<file path="config.mk">
export PLATFORM = asap7
export DESIGN_NAME = bus_requester
export DESIGN_NICKNAME = d
export VERILOG_FILES = /design/src/rtl/bus_requester.sv
export SDC_FILE = /design/constraint.sdc
export NUM_CORES = 1
export LEC_CHECK = 0
export ABC_AREA = 1
export BUFFER_PORTS_ARGS = -buffer_cell BUFx2_ASAP7_75t_R
export CORE_ASPECT_RATIO = 0.5
export CORE_MARGIN = 1.5
export CORE_UTILIZATION = 55
export CORNER = BC
export DETAILED_ROUTE_END_ITERATION = 10
export GPL_ROUTABILITY_DRIVEN = 0
export HOLD_SLACK_MARGIN = 12.0
export MAX_ROUTING_LAYER = M5
export PLACE_DENSITY_LB_ADDON = 0.15
export SKIP_CTS_REPAIR_TIMING = 1
export SLEW_MARGIN = 20
export SYNTH_ARGS = -nofsm -noshare
export SYNTH_HDL_FRONTEND = slang
export SYNTH_SLANG_ARGS = --single-unit
</file>
<file path="constraint.sdc">
# times in ps, capacitances in fF
create_clock -name clk -period 210 [get_ports clk]
set_input_delay 0 -clock clk [delete_from_list [all_inputs] [get_ports clk]]
set_output_delay 0 -clock clk [all_outputs]
set_load 5 [all_outputs]
</file>
<file path="src/rtl/bus_requester.sv">
// bus_requester: queues core commands and issues them one at a time on a shared bus.
//
// Commands accepted on cmd_valid/cmd_ready go into a FIFO of FIFO_DEPTH entries. The
// FSM (IDLE -> REQ -> WAIT_ACK) raises req and holds it until the arbiter grants.
// In the grant cycle it drives the address phase combinationally and pops the head.
// It then waits for an ack tagged with CORE_ID and returns a one-cycle resp_valid
// pulse. Invalidates need no ack and complete on the cycle after the grant.
//
// Optional feature macro: BUS_REQUESTER_TIMEOUT_EN. When it is defined, the ack wait
// is bounded to TIMEOUT cycles and a timeout completes with resp_err=1. When it is
// undefined, the ack wait is unbounded and resp_err is tied low.
//
// Ports:
//   clk, rst                      clock, asynchronous active-high reset
//   cmd_valid/ready/op/addr/wdata command push interface from the core
//   req, gnt                      arbiter request / combinational grant
//   bus_valid/op/id/addr/wdata    address phase (all zero outside the grant cycle)
//   bus_ack/ack_id/rdata          response phase from the responder
//   resp_valid/rdata/err          completion pulse back to the core
module bus_requester #(
  parameter int unsigned CORE_ID    = 0,
  parameter int unsigned FIFO_DEPTH = 2,
  parameter int unsigned TIMEOUT    = 15
) (
  input  logic        clk,
  input  logic        rst,
  input  logic        cmd_valid,
  output logic        cmd_ready,
  input  logic [1:0]  cmd_op,
  input  logic [31:0] cmd_addr,
  input  logic [31:0] cmd_wdata,
  output logic        req,
  input  logic        gnt,
  output logic        bus_valid,
  output logic [1:0]  bus_op,
  output logic [1:0]  bus_id,
  output logic [31:0] bus_addr,
  output logic [31:0] bus_wdata,
  input  logic        bus_ack,
  input  logic [1:0]  bus_ack_id,
  input  logic [31:0] bus_rdata,
  output logic        resp_valid,
  output logic [31:0] resp_rdata,
  output logic        resp_err
);

  localparam int unsigned PtrW = $clog2(FIFO_DEPTH);
  localparam int unsigned CntW = PtrW + 1;
  localparam logic [CntW-1:0] Full = CntW'(FIFO_DEPTH);
  localparam logic [1:0] Id = 2'(CORE_ID);

  localparam logic [1:0] OpRead  = 2'b00;
  localparam logic [1:0] OpWrite = 2'b01;
  localparam logic [1:0] OpInval = 2'b10;

  // Elaboration-time parameter range checks.
  if (FIFO_DEPTH < 2 || FIFO_DEPTH > 8 || (FIFO_DEPTH & (FIFO_DEPTH - 1)) != 0) begin : gen_bad_depth
    $error("bus_requester: FIFO_DEPTH must be a power of two in 2..8");
  end
  if (TIMEOUT < 1 || TIMEOUT > 255) begin : gen_bad_timeout
    $error("bus_requester: TIMEOUT must be in 1..255");
  end
  if (CORE_ID > 3) begin : gen_bad_id
    $error("bus_requester: CORE_ID must fit in 2 bits");
  end

  typedef enum logic [1:0] {StIdle, StReq, StWaitAck} state_e;

  state_e          state_q, state_d;
  logic [65:0]     mem [FIFO_DEPTH];
  logic [PtrW-1:0] wr_ptr_q, rd_ptr_q;
  logic [CntW-1:0] count_q;
  logic            push, pop, fifo_empty;
  logic [1:0]      head_op, eff_op;
  logic [31:0]     head_addr, head_wdata;
  logic            is_write_q, is_write_d;
  logic            resp_valid_q, resp_valid_d;
  logic [31:0]     resp_rdata_q, resp_rdata_d;
  logic            ack_match;

  // ---------------------------------------------------------------- command FIFO
  // Ready is based on the registered count, so a pop in a full cycle does not admit
  // a push in that same cycle.
  assign cmd_ready  = (count_q != Full);
  assign push       = cmd_valid & cmd_ready;
  assign fifo_empty = (count_q == '0);

  assign head_op    = mem[rd_ptr_q][65:64];
  assign head_addr  = mem[rd_ptr_q][63:32];
  assign head_wdata = mem[rd_ptr_q][31:0];
  // Reserved opcode behaves as a read.
  assign eff_op     = (head_op == 2'b11) ? OpRead : head_op;

  always_ff @(posedge clk) begin
    if (push) begin
      mem[wr_ptr_q] <= {cmd_op, cmd_addr, cmd_wdata};
    end
  end

  // Depth is a power of two, so the pointers wrap naturally.
  always_ff @(posedge clk or posedge rst) begin
    if (rst) begin
      wr_ptr_q <= '0;
      rd_ptr_q <= '0;
      count_q  <= '0;
    end else begin
      if (push) wr_ptr_q <= wr_ptr_q + PtrW'(1);
      if (pop)  rd_ptr_q <= rd_ptr_q + PtrW'(1);
      case ({push, pop})
        2'b10:   count_q <= count_q + CntW'(1);
        2'b01:   count_q <= count_q - CntW'(1);
        default: count_q <= count_q;
      endcase
    end
  end

  assign ack_match = bus_ack && (bus_ack_id == Id);

`ifdef BUS_REQUESTER_TIMEOUT_EN
  localparam logic [7:0] TmoLast = 8'(TIMEOUT - 1);
  logic [7:0] tmo_cnt_q, tmo_cnt_d;
  logic       resp_err_q, resp_err_d;
  logic       tmo_hit;

  // Zero outside WAIT_ACK, so it is already clear on entry.
  assign tmo_cnt_d = (state_q == StWaitAck) ? tmo_cnt_q + 8'd1 : 8'd0;
  // True in the last allowed wait cycle; an ack in that cycle still takes priority.
  assign tmo_hit   = (tmo_cnt_q == TmoLast);

  always_ff @(posedge clk or posedge rst) begin
    if (rst) begin
      tmo_cnt_q  <= 8'd0;
      resp_err_q <= 1'b0;
    end else begin
      tmo_cnt_q  <= tmo_cnt_d;
      resp_err_q <= resp_err_d;
    end
  end
  assign resp_err = resp_err_q;
`else
  assign resp_err = 1'b0;
`endif

  // ---------------------------------------------------------------- FSM
  always_comb begin
    state_d      = state_q;
    req          = 1'b0;
    bus_valid    = 1'b0;
    bus_op       = 2'b00;
    bus_id       = 2'b00;
    bus_addr     = 32'd0;
    bus_wdata    = 32'd0;
    pop          = 1'b0;
    is_write_d   = is_write_q;
    resp_valid_d = 1'b0;
    resp_rdata_d = 32'd0;
`ifdef BUS_REQUESTER_TIMEOUT_EN
    resp_err_d   = 1'b0;
`endif
    case (state_q)
      StIdle: begin
        if (!fifo_empty) state_d = StReq;
      end
      StReq: begin
        req = 1'b1;
        if (gnt) begin
          bus_valid = 1'b1;
          bus_op    = eff_op;
          bus_id    = Id;
          bus_addr  = head_addr;
          bus_wdata = (eff_op == OpWrite) ? head_wdata : 32'd0;
          pop       = 1'b1;
          if (eff_op == OpInval) begin
            // No response phase: complete on the next cycle with zero data.
            resp_valid_d = 1'b1;
            state_d      = StIdle;
          end else begin
            is_write_d = (eff_op == OpWrite);
            state_d    = StWaitAck;
          end
        end
      end
      StWaitAck: begin
        if (ack_match) begin
          resp_valid_d = 1'b1;
          resp_rdata_d = is_write_q ? 32'd0 : bus_rdata;
          state_d      = fifo_empty ? StIdle : StReq;
        end
`ifdef BUS_REQUESTER_TIMEOUT_EN
        else if (tmo_hit) begin
          resp_valid_d = 1'b1;
          resp_err_d   = 1'b1;
          state_d      = fifo_empty ? StIdle : StReq;
        end
`endif
      end
      default: state_d = StIdle;
    endcase
  end

  always_ff @(posedge clk or posedge rst) begin
    if (rst) begin
      state_q      <= StIdle;
      is_write_q   <= 1'b0;
      resp_valid_q <= 1'b0;
      resp_rdata_q <= 32'd0;
    end else begin
      state_q      <= state_d;
      is_write_q   <= is_write_d;
      resp_valid_q <= resp_valid_d;
      resp_rdata_q <= resp_rdata_d;
    end
  end

  assign resp_valid = resp_valid_q;
  assign resp_rdata = resp_rdata_q;

endmodule

</file>
==> metrics.md, run 1 <==
| Metric | Value |
|---|---|
| RSZ-0062 raised after global routing | `yes` |
| Hold slack | `-48.1 ps` |
| Max FO, Critical Path | `5` |
| # diodes | `0` |
| Worst Setup Start Kind | `register` |
| H-tree depth | `4` |
| Final setup viols | `66` |
| Skew-Pair Late Insertion Delay | `63 ps` |
| Peak VDD IR | `between 10 and 15 mV` |
| Ys Warns | `1` |
| Area growth from synthesis to layout | `46.3%` |
| Mapped Area | `between 100 and 150 um2` |
| Post-synthesis sequential area ratio | `0.477` |
| Fin nets | `1451` |
| Setup crit end kind | `output pin` |
| Syn Area/Cell | `~0.13 um2` |
| Routed WL | `about 3200 um` |
| DP Area | `around 130 um2` |
| Utilization after layout | `0.838` |
| Post-Syn Instances | `838` |
| Fin crit period | `about 250 ps` |
| Slew Limit Fails | `0` |
| CORE AREA | `a little under 200 um2` |
| First-pass GRT wire length | `around 3600 um` |
| Slew margin rel. | `0.604` |
| Failing checks | `hold timing, setup timing` |
| Drt first pass iters | `4` |
| Drt wl/cell | `around 2.2 um` |
| Cell Pwr Density | `about 43000 mW/mm2` |
| M2 WL | `1100 um` |
| Post-synth top flop | `DFFHQNx1` |
| Final clock skew | `roughly 3.8 ps` |
| Final antenna-violating net count | `0` |
| Pin count of the biggest net entering global routing | `65` |
| Initial core utilization | `0.572` |
| Final Cell Area | `about 160 um2` |
| Required time of the critical path | `around 210 ps` |
| Die Y | `approximately 13 um` |
| CTS tree | `built` |
| Layout cell share with drive strength beyond 1 | `0.519` |
| Crit path kind | `reg2out` |
| Die area | `roughly 300 um2` |
| Num ports | `between 200 and 250` |
| 1st-iter DRT viols | `approximately 160` |
| Library cells used by synthesis | `25` |
| CTS sink count | `around 170` |
| Die X | `23.2 um` |
| DR WL M3 | `1540 um` |
| Async set or reset register ratio after synthesis | `0.233` |
| Clock buffer depth | `2` |
| Status | `finished, violations left` |
| IO buf count | `just over 200` |
| Worst path arrival time | `roughly 250 ps` |
| Num CTS Buffers | `17` |
| Least-Margin Pin Slew | `~130 ps` |
| Total gr overflow | `0` |
| Total of max-cap violations | `0` |
| Vias in the first global route | `~7300` |
| Final worst setup slack | `-41.9 ps` |
| Tcrit/Tclk final | `1.20` |
| Final HPWL DP | `1700 um` |
| Num rows | `36` |
| DR vias/cell | `6.58` |
| Final hold vios | `153` |
| Residual DRC | `0` |
| Clock-pin slew of the registers on the worst-case setup and hold paths | `approximately 13 ps` |
| Root Buffer | `BUFx4` |
| M4 wire length | `roughly 370 um` |
| Fmax | `3.97 GHz` |
| Leakage power | `between 100 and 150 nW` |
| Yosys reg bits | `between 150 and 200` |
| Hold crit path type | `in2reg` |
| Total number of vias | `roughly 9400` |
| GRT Util Overall | `0.120` |
through the flow:
stage | worst slack, ps | instances | setup TNS, ps | power, mW
final | -41.9 | 1431 | -1907 | 7.06
after detailed placement | 22.6 | 1127 | 0 | 5.17
after global placement | 26.4 | 1127 | 0 | 5.14
after CTS | -44.2 | 1159 | -2493 | 6.28
after global routing | -51.4 | 1431 | -2462 | 7.26
after floorplan | 29.8 | 879 | 0 | 4.81
registers in the layout (all words and copies together) (netlist names):
name and count:
state_q 2, wr_ptr_q 1, resp_rdata 32, mem 132, count_q 2, rd_ptr_q 1
is_write_q 1, resp_valid 1
path summary, 6_finish.rpt:
check                             startpoint              to  slack [ps]  depth (start not counted)
max in group asynchronous                rst      is_write_q         175                          3
worst min register to register    mem[0][26]      mem[0][26]          35                          1
worst min-delay path            cmd_addr[12]      mem[0][44]         -48                          3
min in group asynchronous                rst   resp_rdata[9]         -32                          2
worst max-delay path                rd_ptr_q   bus_wdata[19]         -42                          8
worst max register to register    state_q[1]  resp_rdata[23]           8                          7
logic make-up after synthesis:
| family | synth area share |
|---|---|
| flops | 0.477 |
| buf+inv | 0.0725 |
| other cells | 0.000778 |
| compound gates | 0.192 |
| xor+xnor | 0.00714 |
| simple gates | 0.250 |
layout by cell type (no fill, tap or decap), types with 32 or more instances in the layout:
master / synthesis / routed
OAI21x1: 70 / 70
BUFx2: 34 / 381
TIEHIx1: 1 / 40
DFFASRHQNx1: 40 / 40
OA21x2: 65 / 65
OR2x2: 32 / 32
AO21x1: 48 / 48
DFFHQNx1: 132 / 132
BUFx3: 17 / 47
NAND2x1: 77 / 75
NOR2x2: 2 / 39
INVx1: 75 / 74
NOR2x1: 199 / 162
BUFx6f: 3 / 61
cells in the mapped netlist, drive strengths merged, types with 5 or more instances:
cell type,n,area [um2]
DFFASRHQN,40,15.2
BUF,56,4.64
DFFHQN,132,38.5
OA21,65,6.63
NAND2,77,6.74
OAI21,70,8.16
INV,79,3.51
OR2,32,2.80
AOI21,5,0.583
NOR2,201,17.7
XOR2,5,0.802
AO21,68,6.24
where the power goes:
part / leakage (nW) / switching (mW) / total [mW] / internal [mW]
Clock: 5.00 / 0.484 / 1.15 / 0.661
Combinational: 73.9 / 1.66 / 3.36 / 1.70
Sequential: 24.6 / 0.473 / 2.56 / 2.09
worst max-delay path, cell delays in order (launching register included):
cell and delay, ps:
DFFASRHQNx1 56, BUFx3 22, NAND2x2 9, OAI21x1 16, NAND3x2 20, BUFx6f 18, BUFx4f 18, NOR2x1 9
BUFx3 17
routing by layer:
layer,track usage,part of all wire,vias to the layer above
M3,0.172,0.49,701
M7,-,0,-
M5,0.0352,0.047,0
M1,-,-,3575
M2,0.207,0.35,4973
M6,-,0,0
M4,0.0374,0.12,162
area by class of cell:
class | count | area, um2
Timing Repair Buffer | 504 | 45.0
Tie cell | 43 | 1.88
Sequential cell | 172 | 53.7
Clock buffer | 24 | 4.86
Inverter | 79 | 3.56
Clock inverter | 8 | 0.583
Fill cell | 773 | 31.9
Tap cell | 72 | 2.10
Multi-Input combinational cell | 529 | 52.8
Power figures use the tool's default switching activity.
==> inputs of run 2 (changes only) <==
SKIP_LAST_GASP = 1   (was default)
==> metrics.md, run 2 (synthesis results as in run 1) <==
| Metric | Value |
|---|---|
| Status | `finished, violations left` |
| Failing checks | `hold timing, setup timing` |
| Slew margin rel. | `0.604` |
| CTS sink count | `172` |
| Root Buffer | `BUFx4` |
| Switch Pwr | `~2.6 mW` |
| Total gr overflow | `0` |
| Delay-heaviest family, CP | `buffers and inverters` |
| Drt wl/cell | `~2.2 um` |
| DR WL M3 | `~1500 um` |
| 1st-iter DRT viols | `about 140` |
| Utilization after layout | `0.835` |
| Final hold vios | `around 160` |
| Total number of vias | `between 9000 and 10000` |
| Fin nets | `approximately 1500` |
| Final clock skew | `roughly 4.4 ps` |
| Drt first pass iters | `4` |
| IO buf count | `just over 200` |
| Final worst setup slack | `-42.1 ps` |
| # diodes | `0` |
| Routed WL | `between 3000 and 4000 um` |
| Largest Register | `mem` |
| Clock-pin slew of the registers on the worst-case setup and hold paths | `14 ps` |
| First-pass GRT wire length | `between 3000 and 4000 um` |
| CTS tree | `built` |
| Most frequent cells in the layout | `387 x BUFx2, 163 x NOR2x1, 132 x DFFHQNx1` |
| Tcrit/Tclk final | `1.20` |
| Critical path's slowest cell | `DFFASRHQNx1` |
| Worst Setup Start Kind | `register` |
| Area growth from synthesis to layout | `45.8%` |
| Hold slack | `-48.3 ps` |
| Final HPWL DP | `1700 um` |
| Int Power | `4.43 mW` |
| Vias in the first global route | `just over 7000` |
| Reg power frac | `0.364` |
| Layout cell share with drive strength beyond 1 | `0.519` |
| Fin crit period | `252 ps` |
| Leakage power | `103 nW` |
| Max incr delay on CP | `between 50 and 60 ps` |
| Fmax | `a little under 4 GHz` |
| Cell Pwr Density | `43000 mW/mm2` |
| GRT Util Overall | `0.120` |
| Num CTS Buffers | `17` |
| Total power | `approximately 7 mW` |
| M4 wire length | `roughly 360 um` |
| Net Sw Frac | `0.372` |
| Max reg flops | `around 130` |
| Required time of the critical path | `between 200 and 250 ps` |
| Highest metal used | `M5` |
| Die X | `23.2 um` |
| Initial core utilization | `0.572` |
| M2 WL | `1110 um` |
| Critical Path, Cell by Cell | `BUFx3, NAND2x2, OAI21x1, NAND3x2, BUFx6f, BUFx4f, NOR2x1, BUFx3` |
| DR vias/cell | `between 6 and 7` |
| Skew-Pair Late Insertion Delay | `between 60 and 70 ps` |
| Worst path arrival time | `approximately 250 ps` |
| Slew Limit Fails | `0` |
| Final antenna-violating net count | `0` |
| Peak VDD IR | `13.9 mV` |
| CP bufs+invs | `4` |
| Total of max-cap violations | `0` |
| Num ports | `210` |
| Crit path kind | `reg2out` |
| Pre-CTS WS | `between 20 and 25 ps` |
| Pin count of the biggest net entering global routing | `between 60 and 70` |
| Most used cell, CP | `BUFx3` |
| Final setup viols | `66` |
| Residual DRC | `0` |
| Die area | `approximately 300 um2` |
| Least-Margin Pin Slew | `around 130 ps` |
| Setup crit end kind | `output pin` |
| CORE AREA | `196 um2` |
| Die Y | `about 13 um` |
| Max FO, Critical Path | `5` |
| Num rows | `36` |
| Clk pwr share | `0.162` |
| Hold crit path type | `in2reg` |
| RSZ-0062 raised after global routing | `yes` |
| Combinational fraction of design power | `0.474` |
| H-tree depth | `4` |
| Clock buffer depth | `2` |
| Leading cell type in the layout, fill and taps excluded | `BUFx2` |
run 2: changes by cell type in the layout (fill, tap and decap cells not counted):
cell	before	now
BUFx6f	61	53
BUFx2	381	387
BUFx3	47	49
NOR2x1	162	163
NOR2x2	39	38
run 2: power by group through the flow:
stage | Sequential [mW] | Clock, mW | Combinational, mW
2_1_floorplan | 2.51 | 0 | 2.30
3_3_place_gp | 2.55 | 0 | 2.59
3_5_place_dp | 2.56 | 0 | 2.61
4_1_cts | 2.52 | 1.14 | 2.62
5_1_grt | 2.59 | 1.18 | 3.46
6_report | 2.56 | 1.14 | 3.34
run 2: cell type report:
class / count / area (um2)
Clock buffer: 24 / 4.86
Clock inverter: 8 / 0.583
Fill cell: 765 / 32.5
Inverter: 79 / 3.56
Multi-Input combinational cell: 529 / 52.8
Sequential cell: 172 / 53.7
Tap cell: 72 / 2.10
Tie cell: 43 / 1.88
Timing Repair Buffer: 504 / 44.4
run 2: final timing paths:
path	cells after the start	slack, ps	endpoint	startpoint
min	2	-48	mem[1][2]	cmd_wdata[2]
max reg2reg	7	13	resp_rdata[22]	state_q[1]
max	8	-42	bus_wdata[18]	rd_ptr_q
max in group asynchronous	3	175	is_write_q	rst
min reg2reg	1	34	mem[0][26]	mem[0][26]
min in group asynchronous	2	-35	resp_rdata[26]	rst
run 2: layer usage:
layer / global-route usage / vias up
M7: - / -
M6: - / 0
M5: 0.0352 / 0
M4: 0.0374 / 161
M3: 0.172 / 728
M2: 0.207 / 4970
M1: - / 3575
run 2: metrics by stage:
step                instance area, um2  setup TNS [ps]  instances
floorplan                          114               0        879
global placement                   130               0       1127
detailed placement                 130               0       1127
CTS                                135           -2493       1159
global route                       164           -2447       1431
finish                             164           -1965       1431
